The PDK used here is ASAP7 with modified .lib files: the timing, capacitance and power values were changed, while the .lef, .gds and wire RC files are unchanged. All results below are for the modified .lib, and differ from what the original PDK gives.

## src/rtl/pipe_mem_pkg.sv

```systemverilog
// Shared encodings for the MEM stage: access-size codes, FSM states and
// the byte-enable patterns used by the lane aligner.
package pipe_mem_pkg;

    localparam logic [1:0] DMEM_WORD = 2'b00;
    localparam logic [1:0] DMEM_HALF = 2'b01;
    localparam logic [1:0] DMEM_BYTE = 2'b10;

    typedef enum logic [0:0] {
        IDLE = 1'b0,
        BUSY = 1'b1
    } mem_state_e;

    localparam logic [3:0] BE_WORD    = 4'b1111;
    localparam logic [3:0] BE_HALF_LO = 4'b0011;
    localparam logic [3:0] BE_HALF_HI = 4'b1100;
    localparam logic [3:0] BE_BYTE0   = 4'b0001;

endpackage

```

## src/rtl/mem_lane_align.sv

```systemverilog
// Combinational lane logic: byte enables, store-data replication and
// load-data extraction/extension. Encoding 11 behaves like a word access;
// a word ignores the offset and a half only looks at offset[1].
module mem_lane_align
    import pipe_mem_pkg::*;
(
    input  logic [1:0]  in_type,
    input  logic [1:0]  in_offset,
    input  logic        in_unsigned,
    input  logic [31:0] in_st_data,
    input  logic [31:0] in_ld_word,
    output logic [3:0]  out_be,
    output logic [31:0] out_st_data,
    output logic [31:0] out_ld_data
);

    logic [15:0] half_s;
    logic [7:0]  byte_s;

    // Lane selection for the current access size and offset.
    always_comb begin
        out_be      = BE_WORD;
        out_st_data = in_st_data;
        out_ld_data = in_ld_word;
        half_s      = 16'h0000;
        byte_s      = 8'h00;
        case (in_type)
            DMEM_HALF: begin
                if (in_offset[1]) begin
                    out_be = BE_HALF_HI;
                    half_s = in_ld_word[31:16];
                end else begin
                    out_be = BE_HALF_LO;
                    half_s = in_ld_word[15:0];
                end
                out_st_data = {2{in_st_data[15:0]}};
                if (in_unsigned) begin
                    out_ld_data = {16'h0000, half_s};
                end else begin
                    out_ld_data = {{16{half_s[15]}}, half_s};
                end
            end
            DMEM_BYTE: begin
                out_be      = BE_BYTE0 << in_offset;
                byte_s      = in_ld_word[{in_offset, 3'b000} +: 8];
                out_st_data = {4{in_st_data[7:0]}};
                if (in_unsigned) begin
                    out_ld_data = {24'h000000, byte_s};
                end else begin
                    out_ld_data = {{24{byte_s[7]}}, byte_s};
                end
            end
            default: begin
                out_be      = BE_WORD;
                out_st_data = in_st_data;
                out_ld_data = in_ld_word;
            end
        endcase
    end

endmodule

```

## src/rtl/pipe_mem_access.sv

```systemverilog
// MEM pipeline stage: issues data-memory requests, stalls upstream while an
// access is outstanding and registers results into MEM/WB.
// Optional feature macro: MEM_ALIGN_CHECK_EN (misaligned word/half accesses
// are squashed and flagged on out_misalign instead of being issued).
module pipe_mem_access
    import pipe_mem_pkg::*;
#(
    parameter int ADDR_W = 32
) (
    input  logic              in_clk,
    input  logic              in_rst_n,
    input  logic              in_dmem_ena,
    input  logic              in_dmem_wena,
    input  logic [1:0]        in_dmem_type,
    input  logic              in_dmem_unsigned,
    input  logic [ADDR_W-1:0] in_alu_result,
    input  logic [31:0]       in_rt_data,
    input  logic [4:0]        in_rd_waddr,
    input  logic              in_rd_sel,
    input  logic              in_rd_wena,
    output logic              out_stall,
    output logic              out_mem_req,
    output logic              out_mem_we,
    output logic [ADDR_W-1:0] out_mem_addr,
    output logic [3:0]        out_mem_be,
    output logic [31:0]       out_mem_wdata,
    input  logic              in_mem_ack,
    input  logic [31:0]       in_mem_rdata,
    output logic [4:0]        out_rd_waddr,
    output logic              out_rd_sel,
    output logic              out_rd_wena,
    output logic [31:0]       out_alu_result,
    output logic [31:0]       out_load_data
`ifdef MEM_ALIGN_CHECK_EN
    ,
    output logic              out_misalign
`endif
);

    mem_state_e  state_r;
    logic [1:0]  hold_type_r;
    logic [1:0]  hold_off_r;
    logic        hold_unsigned_r;
    logic [4:0]  hold_waddr_r;
    logic        hold_sel_r;
    logic        hold_wena_r;
    logic [31:0] hold_alu_r;

    logic        misalign_s;
    logic        issue_s;
    logic [1:0]  sel_type_s;
    logic [1:0]  sel_off_s;
    logic        sel_unsigned_s;
    logic [3:0]  be_s;
    logic [31:0] st_data_s;
    logic [31:0] ld_data_s;
    logic [31:0] alu_ext_s;

    assign alu_ext_s = 32'(in_alu_result);

`ifdef MEM_ALIGN_CHECK_EN
    assign misalign_s = in_dmem_ena &
                        ((((in_dmem_type == DMEM_WORD) || (in_dmem_type == 2'b11)) &&
                          (in_alu_result[1:0] != 2'b00)) ||
                         ((in_dmem_type == DMEM_HALF) && in_alu_result[0]));
`else
    assign misalign_s = 1'b0;
`endif

    assign issue_s = in_dmem_ena & ~misalign_s;

    // Stall is combinational so ack releases upstream in the same cycle; it is
    // forced low while reset is asserted.
    assign out_stall = in_rst_n & (((state_r == IDLE) & issue_s) |
                                   ((state_r == BUSY) & ~in_mem_ack));

    // Aligner sees live inputs at issue time and the held access during BUSY.
    always_comb begin
        if (state_r == BUSY) begin
            sel_type_s     = hold_type_r;
            sel_off_s      = hold_off_r;
            sel_unsigned_s = hold_unsigned_r;
        end else begin
            sel_type_s     = in_dmem_type;
            sel_off_s      = in_alu_result[1:0];
            sel_unsigned_s = in_dmem_unsigned;
        end
    end

    mem_lane_align u_lane_align (
        .in_type     (sel_type_s),
        .in_offset   (sel_off_s),
        .in_unsigned (sel_unsigned_s),
        .in_st_data  (in_rt_data),
        .in_ld_word  (in_mem_rdata),
        .out_be      (be_s),
        .out_st_data (st_data_s),
        .out_ld_data (ld_data_s)
    );

    // Two-state access FSM with registered memory-side and MEM/WB outputs.
    always_ff @(posedge in_clk or negedge in_rst_n) begin
        if (!in_rst_n) begin
            state_r         <= IDLE;
            out_mem_req     <= 1'b0;
            out_mem_we      <= 1'b0;
            out_mem_addr    <= '0;
            out_mem_be      <= 4'b0000;
            out_mem_wdata   <= 32'h0000_0000;
            out_rd_waddr    <= 5'd0;
            out_rd_sel      <= 1'b0;
            out_rd_wena     <= 1'b0;
            out_alu_result  <= 32'h0000_0000;
            out_load_data   <= 32'h0000_0000;
            hold_type_r     <= 2'b00;
            hold_off_r      <= 2'b00;
            hold_unsigned_r <= 1'b0;
            hold_waddr_r    <= 5'd0;
            hold_sel_r      <= 1'b0;
            hold_wena_r     <= 1'b0;
            hold_alu_r      <= 32'h0000_0000;
        end else begin
            case (state_r)
                IDLE: begin
                    out_rd_waddr   <= in_rd_waddr;
                    out_rd_sel     <= in_rd_sel;
                    out_alu_result <= alu_ext_s;
                    out_load_data  <= 32'h0000_0000;
                    if (issue_s) begin
                        state_r         <= BUSY;
                        out_mem_req     <= 1'b1;
                        out_mem_we      <= in_dmem_wena;
                        out_mem_addr    <= {in_alu_result[ADDR_W-1:2], 2'b00};
                        out_mem_be      <= be_s;
                        out_mem_wdata   <= st_data_s;
                        out_rd_wena     <= 1'b0;
                        hold_type_r     <= in_dmem_type;
                        hold_off_r      <= in_alu_result[1:0];
                        hold_unsigned_r <= in_dmem_unsigned;
                        hold_waddr_r    <= in_rd_waddr;
                        hold_sel_r      <= in_rd_sel;
                        hold_wena_r     <= in_rd_wena;
                        hold_alu_r      <= alu_ext_s;
                    end else begin
                        out_mem_req <= 1'b0;
                        out_rd_wena <= in_rd_wena & ~misalign_s;
                    end
                end
                BUSY: begin
                    if (in_mem_ack) begin
                        state_r        <= IDLE;
                        out_mem_req    <= 1'b0;
                        out_rd_waddr   <= hold_waddr_r;
                        out_rd_sel     <= hold_sel_r;
                        out_rd_wena    <= hold_wena_r;
                        out_alu_result <= hold_alu_r;
                        out_load_data  <= ld_data_s;
                    end else begin
                        out_mem_req <= 1'b1;
                        out_rd_wena <= 1'b0;
                    end
                end
                default: begin
                    state_r     <= IDLE;
                    out_mem_req <= 1'b0;
                    out_rd_wena <= 1'b0;
                end
            endcase
        end
    end

`ifdef MEM_ALIGN_CHECK_EN
    // One-cycle flag for an access squashed because of misalignment.
    always_ff @(posedge in_clk or negedge in_rst_n) begin
        if (!in_rst_n) begin
            out_misalign <= 1'b0;
        end else begin
            out_misalign <= (state_r == IDLE) & misalign_s;
        end
    end
`endif

endmodule

```

## config.mk

```make
export PLATFORM = asap7
export DESIGN_NAME = pipe_mem_access
export DESIGN_NICKNAME = d
export VERILOG_FILES = /design/src/rtl/pipe_mem_pkg.sv /design/src/rtl/mem_lane_align.sv /design/src/rtl/pipe_mem_access.sv
export SDC_FILE = /design/constraint.sdc
export NUM_CORES = 1
export LEC_CHECK = 0
export BC_NLDM_LIB_FILES = /design/modified/asap7sc7p5t_AO_RVT_FF_nldm_211120.lib /design/modified/asap7sc7p5t_INVBUF_RVT_FF_nldm_220122.lib /design/modified/asap7sc7p5t_OA_RVT_FF_nldm_211120.lib /design/modified/asap7sc7p5t_SIMPLE_RVT_FF_nldm_211120.lib /design/modified/asap7sc7p5t_SEQ_RVT_FF_nldm_220123.lib
export BUFFER_PORTS_ARGS = -buffer_cell BUFx2_ASAP7_75t_R
export CORE_MARGIN = 2
export CORE_UTILIZATION = 55
export CORNER = BC
export CTS_CLUSTER_SIZE = 12
export DETAILED_ROUTE_END_ITERATION = 8
export GPL_TIMING_DRIVEN = 0
export PLACE_DENSITY = 0.83
export SYNTH_ARGS = -nofsm -noshare
export SYNTH_HDL_FRONTEND = slang
export SYNTH_SLANG_ARGS = --single-unit
```

## constraint.sdc

```tcl
# times in ps, capacitances in fF
create_clock -name in_clk -period 200 [get_ports in_clk]
set_input_delay 40 -clock in_clk [delete_from_list [all_inputs] [get_ports in_clk]]
set_output_delay 40 -clock in_clk [all_outputs]
set_load 10 [all_outputs]
```

## asap7_excerpts/config.mk

```make
# From asap7/config.mk (excerpt)
# The design's config.mk overrides what is set with ?=.
export DONT_USE_CELLS          = *x1p*_ASAP7* *xp*_ASAP7*
export DONT_USE_CELLS          += SDF* ICG*
export IO_PLACER_H             ?= M4
export IO_PLACER_V             ?= M5
export MIN_ROUTING_LAYER       ?= M2
export MIN_CLK_ROUTING_LAYER   ?= M4
export MAX_ROUTING_LAYER       ?= M7
```

## asap7_excerpts/tech.lef

```lef
# From asap7/lef/asap7_tech_1x_201209.lef (excerpt)
LAYER M1
  TYPE ROUTING ;
  DIRECTION VERTICAL ;
  PITCH 0.036 ;
  WIDTH 0.018 ;
END M1
LAYER M2
  TYPE ROUTING ;
  DIRECTION HORIZONTAL ;
  WIDTH 0.018 ;
  PITCH 0.045 0.036 ;
END M2
LAYER M3
  TYPE ROUTING ;
  DIRECTION VERTICAL ;
  PITCH 0.036 ;
  WIDTH 0.018 ;
END M3
LAYER M4
  TYPE ROUTING ;
  DIRECTION HORIZONTAL ;
  PITCH 0.048 ;
  WIDTH 0.024 ;
END M4
LAYER M5
  TYPE ROUTING ;
  DIRECTION VERTICAL ;
  PITCH 0.048 ;
  WIDTH 0.024 ;
END M5
LAYER M6
  TYPE ROUTING ;
  DIRECTION HORIZONTAL ;
  PITCH 0.064 ;
  WIDTH 0.032 ;
END M6
LAYER M7
  TYPE ROUTING ;
  DIRECTION VERTICAL ;
  PITCH 0.064 ;
  WIDTH 0.032 ;
  TYPE ROUTING ;
  DIRECTION VERTICAL ;
END M7
# From asap7/lef/asap7sc7p5t_28_R_1x_220121a.lef (excerpt)
SITE asap7sc7p5t
  CLASS CORE ;
  SIZE 0.054 BY 0.270 ;
END asap7sc7p5t
```

## asap7_excerpts/setRC.tcl

```tcl
# From asap7/setRC.tcl (excerpt)
# Resistance in kohm and capacitance in fF, per um of wire. Final timing uses extracted values instead.
set_layer_rc -layer M2 -resistance 4.62311E-02 -capacitance 1.84542E-01
set_layer_rc -layer M3 -resistance 3.63251E-02 -capacitance 1.53955E-01
set_layer_rc -layer M4 -resistance 2.03083E-02 -capacitance 1.89434E-01
set_layer_rc -layer M5 -resistance 1.93005E-02 -capacitance 1.71593E-01
set_layer_rc -layer M6 -resistance 1.18619E-02 -capacitance 1.76146E-01
set_layer_rc -layer M7 -resistance 1.25311E-02 -capacitance 1.47030E-01
set_wire_rc -signal -resistance 3.23151E-02 -capacitance 1.73323E-01
set_wire_rc -clock -resistance 5.13971E-02 -capacitance 1.44549E-01
```

## asap7_excerpts/modified/cells.lib

```liberty
/* Modified .lib (not the original ASAP7 values) */
/* Excerpt of the modified library that the flow read. Cells: for some kinds of gate, the type with
   the most total area after synthesis (run 1). It also covers part of the worst setup path after
   layout (run 1). Some of that path's arcs have their delay table, with only the index points near
   the path's slews and loads. Further tables are examples, with their first few index points only.
   Units and nominal conditions, the same in each file, are given once. Everything else is left out.
   */
/* /design/modified/asap7sc7p5t_AO_RVT_FF_nldm_211120.lib (modified) */
library (asap7sc7p5t_AO_RVT_FF_nldm_211120) {
  delay_model : table_lookup;
  capacitive_load_unit (1,ff);
  leakage_power_unit : "1pW";
  time_unit : "1ps";
  voltage_unit : "1V";
  input_threshold_pct_fall : 50;
  input_threshold_pct_rise : 50;
  nom_voltage : 0.77;
  output_threshold_pct_fall : 50;
  output_threshold_pct_rise : 50;
  slew_lower_threshold_pct_fall : 10;
  slew_lower_threshold_pct_rise : 10;
  slew_upper_threshold_pct_fall : 90;
  slew_upper_threshold_pct_rise : 90;
  lu_table_template (delay_template_7x7_x1) {
    variable_1 : input_net_transition;
    variable_2 : total_output_net_capacitance;
  }
  power_lut_template (power_template_7x7_x1) {
    variable_1 : input_transition_time;
    variable_2 : total_output_net_capacitance;
  }
  cell (AO21x1_ASAP7_75t_R) {
    area : 0.08748;
    leakage_power () {
      value : 53.3098;
    }
    pin (Y) {
      direction : output;
      function : "(A1 * A2) + (B)";
      timing () {
        related_pin : "A1";
        timing_sense : positive_unate;
        timing_type : combinational;
        cell_rise (delay_template_7x7_x1) {
          index_1 ("5, 10");
          index_2 ("0.72, 1.44");
          values ( \
            "10.2136, 12.0977", \
            "10.9408, 12.8281" \
          );
        }
      }
      internal_power () {
        related_pin : "B";
        when : "(!A1 * !A2)";
        rise_power (power_template_7x7_x1) {
          index_1 ("5, 10, 20");
          index_2 ("0.72, 1.44");
          values ( \
            "0.134528, 0.140857", \
            "0.128069, 0.133276", \
            "0.124286, 0.129007" \
          );
        }
      }
    }
    pin (A1) {
      direction : input;
      capacitance : 0.75021;
      rise_capacitance : 0.75021;
      fall_capacitance : 0.740032;
    }
    pin (A2) {
      direction : input;
      capacitance : 0.767349;
      rise_capacitance : 0.767349;
      fall_capacitance : 0.767141;
    }
    pin (B) {
      direction : input;
      capacitance : 0.7677;
      rise_capacitance : 0.75845;
      fall_capacitance : 0.7677;
    }
  }
}
/* /design/modified/asap7sc7p5t_INVBUF_RVT_FF_nldm_220122.lib (modified) */
library (asap7sc7p5t_INVBUF_RVT_FF_nldm_211120) {
  lu_table_template (delay_template_7x7_x1) {
    variable_1 : input_net_transition;
    variable_2 : total_output_net_capacitance;
  }
  power_lut_template (power_template_7x7_x1) {
    variable_1 : input_transition_time;
    variable_2 : total_output_net_capacitance;
  }
  cell (BUFx12f_ASAP7_75t_R) {
    area : 0.26244;
    pin (Y) {
      direction : output;
      function : "A";
      timing () {
        related_pin : "A";
        timing_sense : positive_unate;
        timing_type : combinational;
        cell_fall (delay_template_7x7_x1) {
          index_1 ("10, 20");
          index_2 ("5.76, 11.52");
          values ( \
            "9.69836, 10.9221", \
            "11.8053, 13.0385" \
          );
        }
      }
    }
    pin (A) {
      direction : input;
      capacitance : 3.22617;
      rise_capacitance : 3.22617;
      fall_capacitance : 3.22017;
    }
  }
  cell (BUFx2_ASAP7_75t_R) {
    area : 0.0729;
    leakage_power () {
      value : 74.8016;
    }
    pin (Y) {
      direction : output;
      function : "A";
      internal_power () {
        related_pin : "A";
        rise_power (power_template_7x7_x1) {
          index_1 ("5, 10");
          index_2 ("1.44, 2.88");
          values ( \
            "0.238825, 0.249724", \
            "0.231677, 0.241167" \
          );
        }
      }
    }
    pin (A) {
      direction : input;
      capacitance : 0.715532;
      rise_capacitance : 0.715532;
      fall_capacitance : 0.715115;
    }
  }
  cell (BUFx5_ASAP7_75t_R) {
    area : 0.11664;
    pin (Y) {
      direction : output;
      function : "A";
      timing () {
        related_pin : "A";
        timing_sense : positive_unate;
        timing_type : combinational;
        cell_fall (delay_template_7x7_x1) {
          index_1 ("10, 20");
          index_2 ("2.88, 5.76, 11.52, 23.04");
          values ( \
            "12.3885, 13.8589, 16.2793, 20.4708", \
            "14.8039, 16.2618, 18.6559, 22.839" \
          );
        }
      }
    }
    pin (A) {
      direction : input;
      capacitance : 0.860064;
      rise_capacitance : 0.859749;
      fall_capacitance : 0.860064;
    }
  }
  cell (BUFx6f_ASAP7_75t_R) {
    area : 0.1458;
    pin (Y) {
      direction : output;
      function : "A";
      timing () {
        related_pin : "A";
        timing_sense : positive_unate;
        timing_type : combinational;
        cell_rise (delay_template_7x7_x1) {
          index_1 ("5, 10");
          index_2 ("5.76, 11.52");
          values ( \
            "9.01481, 11.0711", \
            "10.1117, 12.1501" \
          );
        }
      }
    }
    pin (A) {
      direction : input;
      capacitance : 1.65312;
      rise_capacitance : 1.65312;
      fall_capacitance : 1.64873;
    }
  }
  cell (INVx1_ASAP7_75t_R) {
    area : 0.04374;
    leakage_power () {
      value : 29.3546;
    }
    pin (Y) {
      direction : output;
      function : "!A";
      timing () {
        related_pin : "A";
        timing_sense : negative_unate;
        timing_type : combinational;
        cell_rise (delay_template_7x7_x1) {
          index_1 ("5, 10");
          index_2 ("0.72, 1.44");
          values ( \
            "5.50842, 7.60293", \
            "7.07598, 9.38648" \
          );
        }
      }
    }
    pin (A) {
      direction : input;
      capacitance : 0.635856;
      rise_capacitance : 0.635821;
      fall_capacitance : 0.635856;
    }
  }
}
/* /design/modified/asap7sc7p5t_OA_RVT_FF_nldm_211120.lib (modified) */
library (asap7sc7p5t_OA_RVT_FF_nldm_211120) {
  lu_table_template (delay_template_7x7_x1) {
    variable_1 : input_net_transition;
    variable_2 : total_output_net_capacitance;
  }
  cell (OA21x2_ASAP7_75t_R) {
    area : 0.10206;
    leakage_power () {
      value : 136.152;
    }
    pin (Y) {
      direction : output;
      function : "(A1 * B) + (A2 * B)";
      timing () {
        related_pin : "A1";
        timing_sense : positive_unate;
        timing_type : combinational;
        cell_rise (delay_template_7x7_x1) {
          index_1 ("5, 10, 20");
          index_2 ("1.44, 2.88");
          values ( \
            "9.78366, 11.3666", \
            "10.6979, 12.2812", \
            "12.4506, 14.0176" \
          );
        }
      }
    }
    pin (A1) {
      direction : input;
      capacitance : 0.754396;
      rise_capacitance : 0.744346;
      fall_capacitance : 0.754396;
    }
    pin (A2) {
      direction : input;
      capacitance : 0.791158;
      rise_capacitance : 0.791158;
      fall_capacitance : 0.791074;
    }
    pin (B) {
      direction : input;
      capacitance : 0.776312;
      rise_capacitance : 0.776312;
      fall_capacitance : 0.767687;
    }
  }
}
/* /design/modified/asap7sc7p5t_SIMPLE_RVT_FF_nldm_211120.lib (modified) */
library (asap7sc7p5t_SIMPLE_RVT_FF_nldm_250407) {
  lu_table_template (delay_template_7x7) {
    variable_1 : input_net_transition;
    variable_2 : total_output_net_capacitance;
  }
  cell (AND2x4_ASAP7_75t_R) {
    area : 0.1458;
    pin (Y) {
      direction : output;
      function : "(A * B)";
      timing () {
        related_pin : "B";
        timing_sense : positive_unate;
        timing_type : combinational;
        cell_rise (delay_template_7x7) {
          index_1 ("5, 10");
          index_2 ("2.88, 5.76, 11.52");
          values ( \
            "9.41296, 11.0853, 13.9768", \
            "10.3892, 12.0589, 14.9504" \
          );
        }
      }
    }
    pin (A) {
      direction : input;
      capacitance : 1.13957;
      rise_capacitance : 1.13957;
      fall_capacitance : 1.11674;
    }
    pin (B) {
      direction : input;
      capacitance : 1.09817;
      rise_capacitance : 1.09622;
      fall_capacitance : 1.09817;
    }
  }
  cell (AND3x1_ASAP7_75t_R) {
    area : 0.08748;
    cell_leakage_power : 47.0721;
    leakage_power () {
      value : 47.0721;
    }
    pin (Y) {
      direction : output;
      function : "(A * B * C)";
    }
    pin (A) {
      direction : input;
      capacitance : 0.659855;
      rise_capacitance : 0.658946;
      fall_capacitance : 0.659855;
    }
    pin (B) {
      direction : input;
      capacitance : 0.618571;
      rise_capacitance : 0.618571;
      fall_capacitance : 0.607289;
    }
    pin (C) {
      direction : input;
      capacitance : 0.651871;
      rise_capacitance : 0.651871;
      fall_capacitance : 0.639813;
    }
  }
  cell (NAND2x1_ASAP7_75t_R) {
    area : 0.08748;
    cell_leakage_power : 73.753;
    leakage_power () {
      value : 73.753;
    }
    pin (Y) {
      direction : output;
      function : "(!A) + (!B)";
    }
    pin (A) {
      direction : input;
      capacitance : 1.34872;
      rise_capacitance : 1.34872;
      fall_capacitance : 1.30664;
    }
    pin (B) {
      direction : input;
      capacitance : 1.35069;
      rise_capacitance : 1.34868;
      fall_capacitance : 1.35069;
    }
  }
  cell (NAND2x2_ASAP7_75t_R) {
    area : 0.1458;
    pin (Y) {
      direction : output;
      function : "(!A) + (!B)";
      timing () {
        related_pin : "A";
        timing_sense : negative_unate;
        timing_type : combinational;
        cell_rise (delay_template_7x7) {
          index_1 ("5, 10");
          index_2 ("1.44, 2.88");
          values ( \
            "5.31454, 6.70671", \
            "6.45055, 7.85116" \
          );
        }
      }
    }
    pin (A) {
      direction : input;
      capacitance : 2.62386;
      rise_capacitance : 2.62386;
      fall_capacitance : 2.54524;
    }
    pin (B) {
      direction : input;
      capacitance : 2.7772;
      rise_capacitance : 2.77244;
      fall_capacitance : 2.7772;
    }
  }
  cell (NOR2x1_ASAP7_75t_R) {
    area : 0.08748;
    cell_leakage_power : 30.7348;
    leakage_power () {
      value : 30.7348;
    }
    pin (Y) {
      direction : output;
      function : "(!A * !B)";
      timing () {
        related_pin : "A";
        timing_sense : negative_unate;
        timing_type : combinational;
        cell_rise (delay_template_7x7) {
          index_1 ("5, 10");
          index_2 ("0.72, 1.44, 2.88");
          values ( \
            "7.34494, 9.38989, 13.3896", \
            "8.66425, 10.7745, 14.7941" \
          );
        }
      }
    }
    pin (A) {
      direction : input;
      capacitance : 0.893341;
      rise_capacitance : 0.863255;
      fall_capacitance : 0.893341;
    }
    pin (B) {
      direction : input;
      capacitance : 0.905436;
      rise_capacitance : 0.905436;
      fall_capacitance : 0.903829;
    }
  }
  cell (OR2x2_ASAP7_75t_R) {
    area : 0.08748;
    cell_leakage_power : 104.663;
    leakage_power () {
      value : 104.663;
    }
    pin (Y) {
      direction : output;
      function : "(A) + (B)";
    }
    pin (A) {
      direction : input;
      capacitance : 0.499484;
      rise_capacitance : 0.488515;
      fall_capacitance : 0.499484;
    }
    pin (B) {
      direction : input;
      capacitance : 0.497677;
      rise_capacitance : 0.497677;
      fall_capacitance : 0.49718;
    }
  }
  cell (OR2x6_ASAP7_75t_R) {
    area : 0.17496;
    pin (Y) {
      direction : output;
      function : "(A) + (B)";
      timing () {
        related_pin : "A";
        timing_sense : positive_unate;
        timing_type : combinational;
        cell_fall (delay_template_7x7) {
          index_1 ("5, 10");
          index_2 ("2.88, 5.76");
          values ( \
            "17.5389, 19.5004", \
            "19.0039, 20.9606" \
          );
        }
      }
    }
    pin (A) {
      direction : input;
      capacitance : 0.968275;
      rise_capacitance : 0.968275;
      fall_capacitance : 0.967483;
    }
    pin (B) {
      direction : input;
      capacitance : 0.964143;
      rise_capacitance : 0.942532;
      fall_capacitance : 0.964143;
    }
  }
  cell (TIEHIx1_ASAP7_75t_R) {
    area : 0.04374;
    cell_leakage_power : 0.743768;
    leakage_power () {
      value : 0.743768;
    }
    pin (H) {
      direction : output;
      function : "1";
    }
  }
  cell (XNOR2x2_ASAP7_75t_R) {
    area : 0.16038;
    cell_leakage_power : 117.317;
    leakage_power () {
      value : 117.317;
    }
    pin (Y) {
      direction : output;
      function : "(A * B) + (!A * !B)";
      timing () {
        related_pin : "A";
        timing_sense : non_unate;
        timing_type : combinational;
        cell_rise (delay_template_7x7) {
          index_1 ("5, 10, 20");
          index_2 ("1.44, 2.88");
          values ( \
            "21.7721, 24.1528", \
            "22.9852, 25.3717", \
            "25.1085, 27.4919" \
          );
        }
      }
    }
    pin (A) {
      direction : input;
      capacitance : 1.17964;
      rise_capacitance : 1.17265;
      fall_capacitance : 1.17964;
    }
    pin (B) {
      direction : input;
      capacitance : 1.10563;
      rise_capacitance : 1.10563;
      fall_capacitance : 1.00086;
    }
  }
}
/* /design/modified/asap7sc7p5t_SEQ_RVT_FF_nldm_220123.lib (modified) */
library (asap7sc7p5t_SEQ_RVT_FF_nldm_220123) {
  lu_table_template (delay_template_7x7) {
    variable_1 : input_net_transition;
    variable_2 : total_output_net_capacitance;
  }
  power_lut_template (passive_power_template_7x1) {
    variable_1 : input_transition_time;
  }
  cell (DFFASRHQNx1_ASAP7_75t_R) {
    area : 0.37908;
    leakage_power () {
      value : 114.403;
    }
    pin (QN) {
      direction : output;
      function : "IQN";
      timing () {
        related_pin : "CLK";
        timing_sense : non_unate;
        timing_type : rising_edge;
        cell_fall (delay_template_7x7) {
          index_1 ("5, 10");
          index_2 ("0.72, 1.44, 2.88");
          values ( \
            "32.5049, 35.9922, 41.6134", \
            "33.8686, 37.3603, 42.9821" \
          );
        }
      }
    }
    pin (CLK) {
      direction : input;
      capacitance : 0.472963;
      rise_capacitance : 0.472963;
      fall_capacitance : 0.472781;
      internal_power () {
        when : "(!D * !RESETN * !SETN * !QN)";
        rise_power (passive_power_template_7x1) {
          index_1 ("5, 10");
          values ( \
            "0.40809, 0.402185" \
          );
        }
      }
    }
    pin (D) {
      direction : input;
      capacitance : 0.586023;
      rise_capacitance : 0.586023;
      fall_capacitance : 0.58328;
    }
    pin (RESETN) {
      direction : input;
      capacitance : 0.754734;
      rise_capacitance : 0.754734;
      fall_capacitance : 0.752285;
    }
    pin (SETN) {
      direction : input;
      capacitance : 1.09459;
      rise_capacitance : 1.09238;
      fall_capacitance : 1.09459;
    }
    ff (IQN,IQNN) {
      clear : "!SETN";
      clocked_on : "CLK";
      next_state : "!D";
      preset : "!RESETN";
    }
  }
}
```

# results with the modified .lib
After elaboration in Yosys (flattened, before gate mapping)
Index checks and enable logic that the tools add are counted.
W data, S select, Z words.
{"block": "totals", "reg_bits": 183, "romBits": 0, "latchBits": 0, "mem_bits_rw": 0, "out_inout_bits": 142, "elab_cells": 53, "mem_count": 0}
{"block": "op_classes", "mul": 0, "shifts": 2, "n_lt_le_gt_ge": 0, "n_div": 0, "add_sub_neg": 0, "reduce_logical": 1, "bitwise_logic": 6, "eq_ne": 3, "mux": 24}
{"op": "$pmux W32 S2", "n": 4}
{"op": "$mux W32", "n": 4}
{"op": "$shiftx A32 B6 Y8", "n": 1}
{"op": "$mux W16", "n": 1}
{"op": "$pmux W5 S2", "n": 1}
{"op": "$pmux W4 S2", "n": 1}
{"op": "$mux W1", "n": 6}
{"op": "$pmux W1 S2", "n": 3}
{"op": "$mux W5", "n": 1}
{"op": "$mux W2", "n": 2}
{"op": "$mux W4", "n": 1}
{"op": "$shl A1 B2 Y4 const A", "n": 1}
{"op": "$and A1 B1 Y1", "n": 3}
{"op": "$eq A2 B1 Y1 const B", "n": 1}
{"op": "$eq A2 B2 Y1 const B", "n": 1}
{"op": "$ne A2 B2 Y1 const B", "n": 1}
{"op": "$not A1 Y1", "n": 2}
{"op": "$reduce_and A2 Y1", "n": 1}
{"op": "$or A1 B1 Y1", "n": 1}

Logic depth before layout (Yosys ltp)
Gate-level depths: netlist (run 1).
{"block": "depth", "depth_word": 6, "mapped_depth": 8, "mapped_depth_nobuf": 5}

By module
A second synthesis (run 1) with hierarchy kept.
{"block": "hier_totals", "hier_cells": 981, "hier_area_um2": 126.773}
{"module": "pipe_mem_access", "cells_per_inst": 761, "instances": 1, "area_per_inst_um2": 105.690}
{"module": "mem_lane_align", "cells_per_inst": 220, "instances": 1, "area_per_inst_um2": 21.083}

Least setup slack after synthesis (run 1)
Ideal clock, no wire load.
{"block": "synth_timing", "kind": "register to output", "startpoint": "reg state_r", "endpoint": "out out_stall", "arrival_ps": 133.2, "path_buffers": 3, "path_stages_with_launch": 7, "required_ps": 160.0, "slack_ps": 26.8, "path_cell_list": "DFFASRHQNx1 BUFx6f BUFx6f BUFx2 OR2x2 NAND2x1 AND2x2"}
{"block": "synth_via", "elab_chain_cells": 4, "elab_cells_between_ends": 5, "cone_classes": "bitwise: 5"}
{"item": "from (decl)", "line_no": "pipe_mem_access.sv:40", "text": "mem_state_e state_r;"}
{"item": "from (signal assigned)", "line_no": "pipe_mem_access.sv:104", "text": "state_r <= IDLE;"}
{"item": "from (signal assigned)", "line_no": "pipe_mem_access.sv:130", "text": "state_r <= BUSY;"}
{"item": "from (signal assigned)", "line_no": "pipe_mem_access.sv:151", "text": "state_r <= IDLE;"}
{"item": "$not A1 Y1 (no source line)"}
{"item": "$and A1 B1 Y1", "line_no": "pipe_mem_access.sv:74", "text": "assign out_stall = in_rst_n & (((state_r == IDLE) & issue_s) |"}
{"item": "$or A1 B1 Y1 *", "line_no": "pipe_mem_access.sv:74"}
{"item": "$and A1 B1 Y1 *", "line_no": "pipe_mem_access.sv:74"}
{"item": "to (decl)", "line_no": "pipe_mem_access.sv:21", "text": "output logic out_stall,"}
Mark *: on every way between the ends. The rest lies on a longest branch, timed or not.

Final worst setup path (run 1)
Same ends and word-level chain as after synthesis.

The excerpt's cells in the synthesized netlist (run 1)
{"cell": "DFFASRHQNx1", "n": 151, "total_area_um2": 57.241}
{"cell": "AO21x1", "n": 119, "total_area_um2": 10.410}
{"cell": "BUFx2", "n": 89, "total_area_um2": 6.488}
{"cell": "INVx1", "n": 144, "total_area_um2": 6.299}
{"cell": "OA21x2", "n": 60, "total_area_um2": 6.124}
{"cell": "AND3x1", "n": 68, "total_area_um2": 5.949}
{"cell": "NAND2x1", "n": 56, "total_area_um2": 4.899}
{"cell": "OR2x2", "n": 22, "total_area_um2": 1.925}
{"cell": "NOR2x1", "n": 16, "total_area_um2": 1.400}
{"cell": "BUFx6f", "n": 4, "total_area_um2": 0.583}
{"cell": "XNOR2x2", "n": 1, "total_area_um2": 0.160}
{"cell": "AND2x4", "n": 1, "total_area_um2": 0.146}
{"cell": "TIEHIx1", "n": 1, "total_area_um2": 0.044}
{"cell": "types not in the excerpt (14)", "n": 195, "total_area_um2": 22.016}
{"cell": "total", "n": 927, "total_area_um2": 123.682}

Cell delays on the worst setup path of the routed design (run 1)
With extracted wires. A load is pins plus wire; the timer also models wire resistance, so a delay can differ from the table's value at that load.
{"block": "layout_path_start", "kind": "register to output", "launch_clock_arrival_ps": 45.3}
{"cell": "DFFASRHQNx1", "pins": "CLK to QN", "edges": "rise to fall", "input_wire_delay_ps": 0.0, "in_slew_ps": 8.6, "fanout": 1, "load_fF": 0.88, "cell_delay_ps": 34.2}
{"cell": "BUFx5", "pins": "A to Y", "edges": "fall to fall", "input_wire_delay_ps": 0.0, "in_slew_ps": 13.5, "fanout": 7, "load_fF": 10.87, "cell_delay_ps": 15.5}
{"cell": "BUFx12f", "pins": "A to Y", "edges": "fall to fall", "input_wire_delay_ps": 2.7, "in_slew_ps": 15.0, "fanout": 5, "load_fF": 4.98, "cell_delay_ps": 10.5}
{"cell": "OR2x6", "pins": "A to Y", "edges": "fall to fall", "input_wire_delay_ps": 0.7, "in_slew_ps": 4.8, "fanout": 2, "load_fF": 4.24, "cell_delay_ps": 18.2}
{"cell": "NAND2x2", "pins": "A to Y", "edges": "fall to rise", "input_wire_delay_ps": 0.8, "in_slew_ps": 9.8, "fanout": 2, "load_fF": 2.05, "cell_delay_ps": 7.0}
{"cell": "AND2x4", "pins": "B to Y", "edges": "rise to rise", "input_wire_delay_ps": 0.1, "in_slew_ps": 8.0, "fanout": 1, "load_fF": 2.10, "cell_delay_ps": 9.5}
{"cell": "BUFx6f", "pins": "A to Y", "edges": "rise to rise", "input_wire_delay_ps": 0.3, "in_slew_ps": 6.6, "fanout": 1, "load_fF": 10.56, "cell_delay_ps": 10.2}
{"block": "layout_path_end", "arrival_ps": 156.6, "required_ps": 160.0, "slack_ps": 3.4}

# results with the modified .lib
==> flow_summary.json, run 1 <==
{
  "reg2regPathDepth": 8,
  "std_cell_rows": 54,
  "routed-wl-m4_um": 551,
  "setup_slack_ps": 3.44,
  "slew_headroom_pct": 51.6,
  "die_area_um2": 361,
  "detail_route.wirelength_um": 3520,
  "hold_path_class": "in -> async",
  "required_ps": 160,
  "place.detailed.hpwl_um": 2740,
  "numPortBuffers": 250,
  "yosys_register_bits": 151,
  "routedWlPerCell_um": 2.36,
  "r2r-end": "out_mem_wdata[24]",
  "crit-reg2reg-launch": "state_r",
  "final_antenna_net_count": 0,
  "route.detailed.drc": 0,
  "clock_tree.buffer_depth": 2,
  "global_route.usage.total_pct": 11.4,
  "setup_repair_after_global_routing_missed_its_margin": "true",
  "clock-skew-final_ps": 3.26,
  "p_leak_uw": 0.0677,
  "path_clk_slew_ps": 10,
  "regToRegSetupSlack_ps": 5,
  "whs_ps": 1.46,
  "synth_warnings": 1,
  "worst_ep_arrival_time_ps": 157,
  "htree_levels": 4,
  "synth.yosys.seq_area_share_pct": 46.3,
  "initial_core_util_pct": 56.9,
  "die_x_extent_um": 19.0,
  "postSynth.asyncResetShare_pct": 100,
  "vdd_ir_drop_max_v": 0.0104,
  "route.layer.m2.wl_um": 1130,
  "grt-ovfl-total": 0,
  "share_of_final_layout_standard_cells_stronger_than_drive_strength_1_pct": 44.2,
  "viasPerCell": 7.15,
  "worst_pin_slew_ps": 155,
  "synth-main-ff-cell": "DFFASRHQNx1",
  "first_pass_grt_wire_length_um": 5260,
  "critical_path.endpoint": "out_stall",
  "cts_buffers": 17,
  "stdcell_count": 1491,
  "worstSetupStartpointType": "flop",
  "crit_path_end_kind": "output port",
  "routed-via-count": 10700,
  "finish.utilization_pct": 74.1,
  "pre_cts_slack_ps": 3.84,
  "finalCriticalPeriod_ps": 197,
  "report.final.setup_viol": 0,
  "die_y_um": 19.0,
  "worstSkewPairLatency_ps": 46,
  "cts_tree": "done",
  "layout-area-overhead-vs-synth_pct": 30.2,
  "postSynthAreaPerCell_um2": 0.133,
  "final.setup.tns_ps": 0,
  "layout_worst_path_cycle_share_pct": 98.3,
  "netlist_area_um2": 124,
  "outcome": "finished clean",
  "gp_routability_congestion": 0.602,
  "core_um2": 217,
  "m3_wirelength_um": 1610,
  "postSynthCellCount": 927,
  "io_pins": 253,
  "final_cell_mix": "347 x BUFx2, 151 x DFFASRHQNx1, 151 x TIEHIx1, 145 x INVx1, 119 x AO21x1",
  "drt_iter0_drc": 282,
  "ant_diodes": 0,
  "leading_cell_type_in_the_layout_fill_and_taps_excluded": "BUFx2",
  "dpl.cell_count": 1438,
  "timing.fmax_mhz": 5090,
  "cp_max_fo": 7,
  "critical_path.startpoint": "state_r",
  "hold_viol_final": 0,
  "clock-sinks": 151,
  "post_synth_num_cell_types": 27,
  "slew_viol_final": 0,
  "via_count_of_the_first_global_routing_pass": 9370,
  "cts.root.buffer_cell": "BUFx4",
  "grt_start_max_net_pins": 59,
  "timing_worst_setup_path_type": "reg -> out",
  "max_cap_violations": 0,
  "power-per-cell-area_nw_per_um2": 33700,
  "final_net_count": 1481,
  "drtPass1Iterations": 4
}
[cell type report]
| class | instances | area (µm²) |
|---|---|---|
| clock inverters | 12 | 2.25 |
| repair buffers | 276 | 21.2 |
| flip-flops and latches | 151 | 57.2 |
| clock buffers | 20 | 4.04 |
| multi-input cells | 536 | 53.2 |
| fillers | 1209 | 56.3 |
| well taps | 108 | 3.15 |
| tie cells | 153 | 6.69 |
| plain buffers | 91 | 7.06 |
| inverters | 144 | 6.30 |
[flip-flops by register name (all words and copies together) (netlist names)]
signal	cells
hold_wena_r	1
out_rd_sel	1
out_alu_result	32
hold_waddr_r	5
out_load_data	32
hold_alu_r	31
hold_type_r	2
hold_off_r	1
out_mem_we	1
out_rd_waddr	5
state_r	1
out_mem_be	4
out_mem_wdata	32
out_rd_wena	1
hold_sel_r	1
hold_unsigned_r	1
[worst min-delay path by stage]
| stage | slack, ps | from | depth (start not counted) | endpoint |
|---|---|---|---|---|
| 2_1_floorplan | 25 | in_rst_n | 0 | hold_alu_r[10] |
| 3_3_place_gp | 34 | out_mem_be[0] | 1 | out_mem_be[0] |
| 3_5_place_dp | 35 | out_mem_be[0] | 1 | out_mem_be[0] |
| 4_1_cts | 0.06 | in_rd_waddr[1] | 2 | out_rd_waddr[1] |
| 5_1_grt | 0.03 | in_alu_result[9] | 2 | out_alu_result[9] |
| 6_report | 1 | in_rst_n | 1 | out_mem_wdata[18] |
[critical path, cell delays in order (launching register included)]
cell and delay [ps]:
DFFASRHQNx1 34, BUFx5 16, BUFx12f 10, OR2x6 18, NAND2x2 7, AND2x4 9
BUFx6f 10
[report_power, final]
part / internal [µW] / switching (µW) / leakage [µW]
clock network: 644 / 513 / 0.00415
registers: 1560 / 127 / 0.0104
logic: 985 / 1600 / 0.0532
[metrics by stage]
stage,power [µW],cell area (µm²)
final,5430,161
after global routing,5560,161
after detailed placement,4250,153
after global placement,4230,152
after floorplan,3710,130
after CTS,5420,160
[cells in the mapped netlist, types with 17 or more instances]
| master | count | area [µm²] |
|---|---|---|
| AO21x1 | 119 | 10.4 |
| OA22x2 | 17 | 2.48 |
| OR3x1 | 20 | 1.75 |
| AND2x2 | 57 | 4.99 |
| INVx1 | 144 | 6.30 |
| DFFASRHQNx1 | 151 | 57.2 |
| OA211x2 | 44 | 5.13 |
| AND3x1 | 68 | 5.95 |
| NAND2x1 | 56 | 4.90 |
| OA21x2 | 60 | 6.12 |
| OR2x2 | 22 | 1.92 |
| AO221x1 | 17 | 2.48 |
| BUFx2 | 89 | 6.49 |
[what timing repair did]
action / CTS / global route
hold buffers: 0 / 15
setup buffers: 5 / 4
setup endpoints to repair: 2 / 20
pin swaps: 2 / 1
resized for setup: 16 / 2
hold endpoints to repair: 0 / 16
[kinds of logic (layout without fill, tap and decap cells)]
logic type | Yosys count | after routing | synth area share [%]
AOI/OAI and AO/OA | 278 | 278 | 24.0
xor gates and xnor gates | 2 | 2 | 0.259
buffers and inverters | 238 | 543 | 10.9
DFF | 151 | 151 | 46.3
other | 2 | 153 | 0.0707
and+or+nand+nor | 256 | 256 | 18.5
[layer usage]
layer | global-route usage, % | part of all wire [%]
M2 | 24.4 | 32
M3 | 21.9 | 46
M4 | 5.67 | 16
M5 | 4.23 | 6.3
M6 | 0 | 0
M7 | 0.155 | 0.14
Power figures use the tool's default switching activity.
==> run 2: changes to the inputs <==
--- a/config.mk
+++ b/config.mk
@@ -8,12 +8,12 @@
 export BC_NLDM_LIB_FILES = /design/modified/asap7sc7p5t_AO_RVT_FF_nldm_211120.lib /design/modified/asap7sc7p5t_INVBUF_RVT_FF_nldm_220122.lib /design/modified/asap7sc7p5t_OA_RVT_FF_nldm_211120.lib /design/modified/asap7sc7p5t_SIMPLE_RVT_FF_nldm_211120.lib /design/modified/asap7sc7p5t_SEQ_RVT_FF_nldm_220123.lib
 export BUFFER_PORTS_ARGS = -buffer_cell BUFx2_ASAP7_75t_R
 export CORE_MARGIN = 2
-export CORE_UTILIZATION = 55
+export CORE_UTILIZATION = 59
 export CORNER = BC
 export CTS_CLUSTER_SIZE = 12
 export DETAILED_ROUTE_END_ITERATION = 8
 export GPL_TIMING_DRIVEN = 0
-export PLACE_DENSITY = 0.83
+export PLACE_DENSITY = 0.88
 export SYNTH_ARGS = -nofsm -noshare
 export SYNTH_HDL_FRONTEND = slang
 export SYNTH_SLANG_ARGS = --single-unit
==> constraint.sdc (replaced) <==
# times in ps, capacitances in fF
create_clock -name in_clk -period 245 [get_ports in_clk]
set_input_delay 49 -clock in_clk [delete_from_list [all_inputs] [get_ports in_clk]]
set_output_delay 49 -clock in_clk [all_outputs]
set_load 10 [all_outputs]
# results with the modified .lib
==> run 2 against run 1 <==
  * Combinational power is 19% lower
  * Cell count is 1.5% lower
  * Register-to-register slack better by 50 ps
  * Hold slack better by 8.5 ps
==> flow_summary.json, run 2 (same netlist as run 1, synthesis figures left out) <==
{
  "outcome": "finished clean",
  "cts.root.buffer_cell": "BUFx4",
  "die_x_extent_um": 18.5,
  "timing_worst_setup_path_type": "reg -> out",
  "drtPass1Iterations": 5,
  "finalCriticalPeriod_ps": 240,
  "cp_max_fo": 10,
  "p_switching_uw": 1800,
  "numPortBuffers": 250,
  "regToRegSetupSlack_ps": 55,
  "worst_path_largest_cell_delay_ps": 35,
  "clock-sinks": 151,
  "min_from": "in_rd_waddr[3]",
  "std_cell_rows": 53,
  "biggest_registers_after_layout": "out_alu_result (32), out_load_data (32), out_mem_wdata (32)",
  "whs_ps": 9.97,
  "whs_path_depth": 2,
  "worstSetupStartpointType": "flop",
  "leading_cell_type_in_the_layout_fill_and_taps_excluded": "BUFx2",
  "htree_levels": 4,
  "first_pass_grt_wire_length_um": 5160,
  "share_of_final_layout_standard_cells_stronger_than_drive_strength_1_pct": 43.2,
  "grt-ovfl-total": 0,
  "grt_start_max_net_pins": 63,
  "setup_slack_ps": 5.34,
  "path_cells": "BUFx3 -> BUFx6f -> BUFx6f -> BUFx3 -> OR2x6 -> NAND2x1 -> AND2x2 -> BUFx3",
  "cell_depth_of_the_worst_setup_path": 8,
  "worstSkewPairLatency_ps": 47,
  "routedWlPerCell_um": 2.36,
  "critical_path.top_delay_family": "buffers and inverters",
  "core_um2": 206,
  "critPathMostFrequentCell": "BUFx3",
  "die_y_um": 18.5,
  "detail_route.wirelength_um": 3460,
  "final_cell_mix": "336 x BUFx2, 151 x DFFASRHQNx1, 151 x TIEHIx1, 144 x INVx1, 119 x AO21x1",
  "path_clk_slew_ps": 10,
  "p_int_uw": 2590,
  "gr-usage-m3_pct": 22.1,
  "ant_diodes": 0,
  "place.detailed.hpwl_um": 2710,
  "worst_ep_arrival_time_ps": 191,
  "p_leak_uw": 0.0660,
  "die_area_um2": 341,
  "hold_path_class": "in -> reg",
  "r2r-end": "out_mem_wdata[26]",
  "slew_viol_final": 0,
  "pre_cts_slack_ps": 27.8,
  "clock_tree.buffer_depth": 2,
  "hold_viol_final": 0,
  "grt_util_m4_pct": 5.78,
  "setup_repair_after_global_routing_missed_its_margin": "false",
  "cts_buffers": 17,
  "timing.fmax_mhz": 4170,
  "max_cap_violations": 0,
  "route.detailed.drc": 0,
  "drt_iter0_drc": 277,
  "final_net_count": 1461,
  "layout_worst_path_cycle_share_pct": 97.8,
  "holdPathEnd": "out_rd_waddr[3]",
  "via_count_of_the_first_global_routing_pass": 9482,
  "initial_core_util_pct": 59.9,
  "seq_power_share_pct": 31.4,
  "final_antenna_net_count": 0,
  "top_usage_layer": "M2",
  "power-per-cell-area_nw_per_um2": 27700,
  "crit_path_end_kind": "output port",
  "worst_pin_slew_ps": 150,
  "global_route.usage.total_pct": 11.9,
  "hold_buffers": 0,
  "power.share.combinational_pct": 47.5,
  "postLayoutCellArea_um2": 158,
  "critical_path.slowest_cell": "DFFASRHQNx1",
  "slew_headroom_pct": 53.0,
  "clock-skew-final_ps": 3.86,
  "cts_tree": "done",
  "gp_routability_congestion": 0.609,
  "viasPerCell": 7.20,
  "reg2regPathDepth": 8,
  "place_area_um2": 152,
  "globalRoutem2Util_pct": 25.6,
  "layout-area-overhead-vs-synth_pct": 28.0,
  "switching_share_pct": 41.0,
  "crit-reg2reg-launch": "state_r",
  "vdd_ir_drop_max_v": 0.00790,
  "required_ps": 196,
  "n_fill_cell": 1069,
  "report.final.setup_viol": 0,
  "finish.utilization_pct": 76.7,
  "p_clk_share_pct": 21.1,
  "routed-via-count": 10600,
  "critical_path.n_buffers_inverters": 5,
  "io_pins": 253
}
==> run 2: changes by cell type in the layout (fill, tap and decap cells not counted), sizes merged <==
cell / previous run / this run
BUF: 387 / 368
CKINVDC: 5 / 3
==> run 2: power groups by stage <==
| stage | Clock (µW) | Combinational (µW) | Sequential [µW] |
|---|---|---|---|
| final | 926 | 2090 | 1380 |
| after detailed placement | 0 | 2070 | 1390 |
| after floorplan | 0 | 1650 | 1380 |
| after CTS | 930 | 2080 | 1380 |
| after global routing | 956 | 2150 | 1390 |
| after global placement | 0 | 2060 | 1390 |
==> run 2: worst register-to-register path, delay by kind of cell (launching register included) <==
kind	cells	stage delay [ps]
compound gates	3	61
buf+inv	3	46
simple gates	2	35
flops	1	35
==> run 2: per-stage QoR <==
step / power (µW) / instances / TNS [ps]
after detailed placement: 3470 / 1436 / 0
after global placement: 3450 / 1434 / -44.2
after CTS: 4390 / 1468 / 0
final: 4390 / 1468 / 0
after global routing: 4490 / 1468 / 0
after floorplan: 3030 / 1078 / 0
==> run 2: timing repair <==
item	in CTS	in global routing
setup buffers	1	0
endpoints found under the setup margin	2	2
gates resized for setup	1	3
==> run 2: layer usage <==
layer / routed length (µm) / up-vias / part of all wire, %
M1: - / 3787 / -
M2: 1080 / 5557 / 31
M3: 1560 / 1040 / 45
M4: 562 / 183 / 16
M5: 258 / 2 / 7.5
M6: 0 / 2 / 0
M7: 0 / - / 0
==> run 2: worst max-delay path by stage <==
stage	end	slack (ps)	start
after floorplan	out_stall	63	state_r
after global placement	out_stall	-44	in_rst_n
after detailed placement	out_stall	28	in_rst_n
after CTS	out_stall	2	state_r
after global routing	out_stall	0.8	state_r
final	out_stall	5	state_r
==> run 2: final cells by class <==
type                    instances  area (µm²)  area share (%)
flip-flops and latches        151        57.2            36.2
well taps                     106        3.09            1.95
tie cells                     153        6.69            4.23
plain buffers                  94        7.17            4.53
multi-input cells             536        53.0            33.5
inverters                     144        6.30            3.98
clock buffers                  21        4.16            2.62
clock inverters                10        1.59            1.00
repair buffers                253        19.1            12.1
==> run 3: changes to the inputs <==
--- a/config.mk
+++ b/config.mk
@@ -7,7 +7,8 @@
 export LEC_CHECK = 0
 export BC_NLDM_LIB_FILES = /design/modified/asap7sc7p5t_AO_RVT_FF_nldm_211120.lib /design/modified/asap7sc7p5t_INVBUF_RVT_FF_nldm_220122.lib /design/modified/asap7sc7p5t_OA_RVT_FF_nldm_211120.lib /design/modified/asap7sc7p5t_SIMPLE_RVT_FF_nldm_211120.lib /design/modified/asap7sc7p5t_SEQ_RVT_FF_nldm_220123.lib
 export BUFFER_PORTS_ARGS = -buffer_cell BUFx2_ASAP7_75t_R
-export CORE_MARGIN = 2
+export CAP_MARGIN = 20
+export CORE_MARGIN = 1
 export CORE_UTILIZATION = 59
 export CORNER = BC
 export CTS_CLUSTER_SIZE = 12
# results with the modified .lib
==> run 3 against run 2 <==
  * Cell count barely moved
  * Sequential power barely moved
  * Via count down 0.39%
  * Critical path depth unchanged
  * First-iteration DRC count up 37%
  * Global-route usage is 2.7 points higher
  * Clock skew fell by 0.22 ps
  * Design area up 0.89%
==> flow_summary.json, run 3 (same netlist as run 1, synthesis figures left out) <==
{
  "outcome": "finished clean",
  "route.detailed.drc": 0,
  "grt_start_max_net_pins": 54,
  "finalCriticalPeriod_ps": 238,
  "final_cell_mix": "335 x BUFx2, 151 x DFFASRHQNx1, 151 x TIEHIx1, 145 x INVx1, 119 x AO21x1",
  "final_net_count": 1461,
  "switching_share_pct": 40.1,
  "slew_headroom_pct": 51.4,
  "path_clk_slew_ps": 10,
  "clock_tree.buffer_depth": 2,
  "io_pins": 253,
  "ant_diodes": 0,
  "power-per-cell-area_nw_per_um2": 28700,
  "hold_viol_final": 0,
  "crit_path_end_kind": "output port",
  "final_antenna_net_count": 0,
  "power.share.combinational_pct": 45.5,
  "die_x_extent_um": 16.5,
  "p_int_uw": 2750,
  "clock-sinks": 151,
  "regToRegSetupSlack_ps": 55,
  "biggest_registers_after_layout": "out_alu_result (32), out_load_data (32), out_mem_wdata (32)",
  "place.detailed.hpwl_um": 2490,
  "timing_worst_setup_path_type": "reg -> out",
  "p_switching_uw": 1840,
  "first_pass_grt_wire_length_um": 4960,
  "drtPass1Iterations": 4,
  "dpl.cell_count": 1436,
  "setup_repair_after_global_routing_missed_its_margin": "false",
  "layout_worst_path_cycle_share_pct": 97.2,
  "clock-skew-final_ps": 3.64,
  "m3_wirelength_um": 1550,
  "vdd_ir_drop_max_v": 0.00755,
  "p_leak_uw": 0.0674,
  "p_clk_share_pct": 24.5,
  "viasPerCell": 7.17,
  "routed-wl-m4_um": 523,
  "share_of_final_layout_standard_cells_stronger_than_drive_strength_1_pct": 43.2,
  "routedWlPerCell_um": 2.21,
  "core_um2": 206,
  "routed-via-count": 10500,
  "required_ps": 196,
  "slew_viol_final": 0,
  "die_area_um2": 272,
  "hold_path_class": "in -> reg",
  "cts_buffers": 17,
  "layout-area-overhead-vs-synth_pct": 29.2,
  "worstSkewPairLatency_ps": 47,
  "htree_levels": 4,
  "leading_cell_type_in_the_layout_fill_and_taps_excluded": "BUFx2",
  "finish.utilization_pct": 77.4,
  "global_route.usage.total_pct": 14.6,
  "initial_core_util_pct": 59.9,
  "worst_ep_arrival_time_ps": 189,
  "drt_iter0_drc": 379,
  "seq_power_share_pct": 30.0,
  "hold_buffers": 0,
  "via_count_of_the_first_global_routing_pass": 9793,
  "detail_route.wirelength_um": 3250,
  "timing.fmax_mhz": 4200,
  "die_y_um": 16.5,
  "grt-ovfl-total": 0,
  "cts_tree": "done",
  "numPortBuffers": 250,
  "report.final.setup_viol": 0,
  "route.layer.m2.wl_um": 993,
  "gp_routability_congestion": 0.585,
  "worst_pin_slew_ps": 156,
  "stdcell_count": 1469,
  "std_cell_rows": 53,
  "cp_max_fo": 10,
  "cts.root.buffer_cell": "BUFx4",
  "worstSetupStartpointType": "flop",
  "max_cap_violations": 0
}
run 3: per-stage QoR:
step / worst slack (ps) / TNS (ps) / instance area, µm² / hold WS [ps] / total power [µW]
2_1_floorplan: 62.8 / 0 / 130 / 33.5 / 3030
3_3_place_gp: -43.3 / -43.3 / 152 / 34.4 / 3440
3_5_place_dp: 19.0 / 0 / 152 / 34.5 / 3460
4_1_cts: 1.82 / 0 / 160 / 9.22 / 4580
5_1_grt: 0.136 / 0 / 160 / 6.83 / 4680
6_report: 6.91 / 0 / 160 / 10.3 / 4580
run 3: path summary, 6_finish.rpt:
kind                              startpoint            endpoint  cells after the start
max                                  state_r           out_stall                      8
min                        in_alu_result[16]  out_alu_result[16]                      2
max reg2reg                          state_r   out_mem_wdata[26]                      8
min reg2reg                    out_mem_be[2]       out_mem_be[2]                      1
max in group asynchronous           in_rst_n   out_mem_wdata[13]                      2
min in group asynchronous           in_rst_n  out_alu_result[18]                      1
run 3: power groups by stage:
stage	clock (µW)	combinational (µW)	sequential (µW)
2_1_floorplan	0	1650	1380
3_3_place_gp	0	2050	1390
3_5_place_dp	0	2070	1390
4_1_cts	1130	2080	1380
5_1_grt	1150	2140	1390
6_report	1120	2080	1380
run 3: layout make-up:
cell class	instances	area (µm²)
flip-flops and latches	151	57.2
repair buffers	253	19.2
inverters	144	6.30
clock buffers	22	5.23
plain buffers	94	7.19
well taps	106	3.09
multi-input cells	536	53.0
tie cells	153	6.69
fillers	1124	46.6
clock inverters	10	1.79
run 3: what timing repair did:
item | 4_1_cts | 5_1_grt
resized for setup | 1 | 4
setup endpoints to repair | 2 | 2
pin swaps | 0 | 0
endpoints found under the hold margin | 0 | 0
cloned | 0 | 0
setup buffers | 1 | 0
run 3: critical path, stage by stage (launching register included):
cell         delay [ps]
DFFASRHQNx1          35
BUFx3                13
BUFx6f               12
BUFx6f               12
BUFx3                15
OR2x6                21
NAND2x1               7
AND2x2               10
BUFx3                13
run 3: layer usage:
| layer | up-vias | track usage, % | share of wire [%] |
|---|---|---|---|
| M7 | - | 0 | 0 |
| M6 | 0 | 0 | 0 |
| M5 | 0 | 4.99 | 5.7 |
| M4 | 183 | 5.24 | 16 |
| M3 | 1060 | 29.0 | 48 |
| M2 | 5499 | 32.6 | 31 |
| M1 | 3788 | - | - |
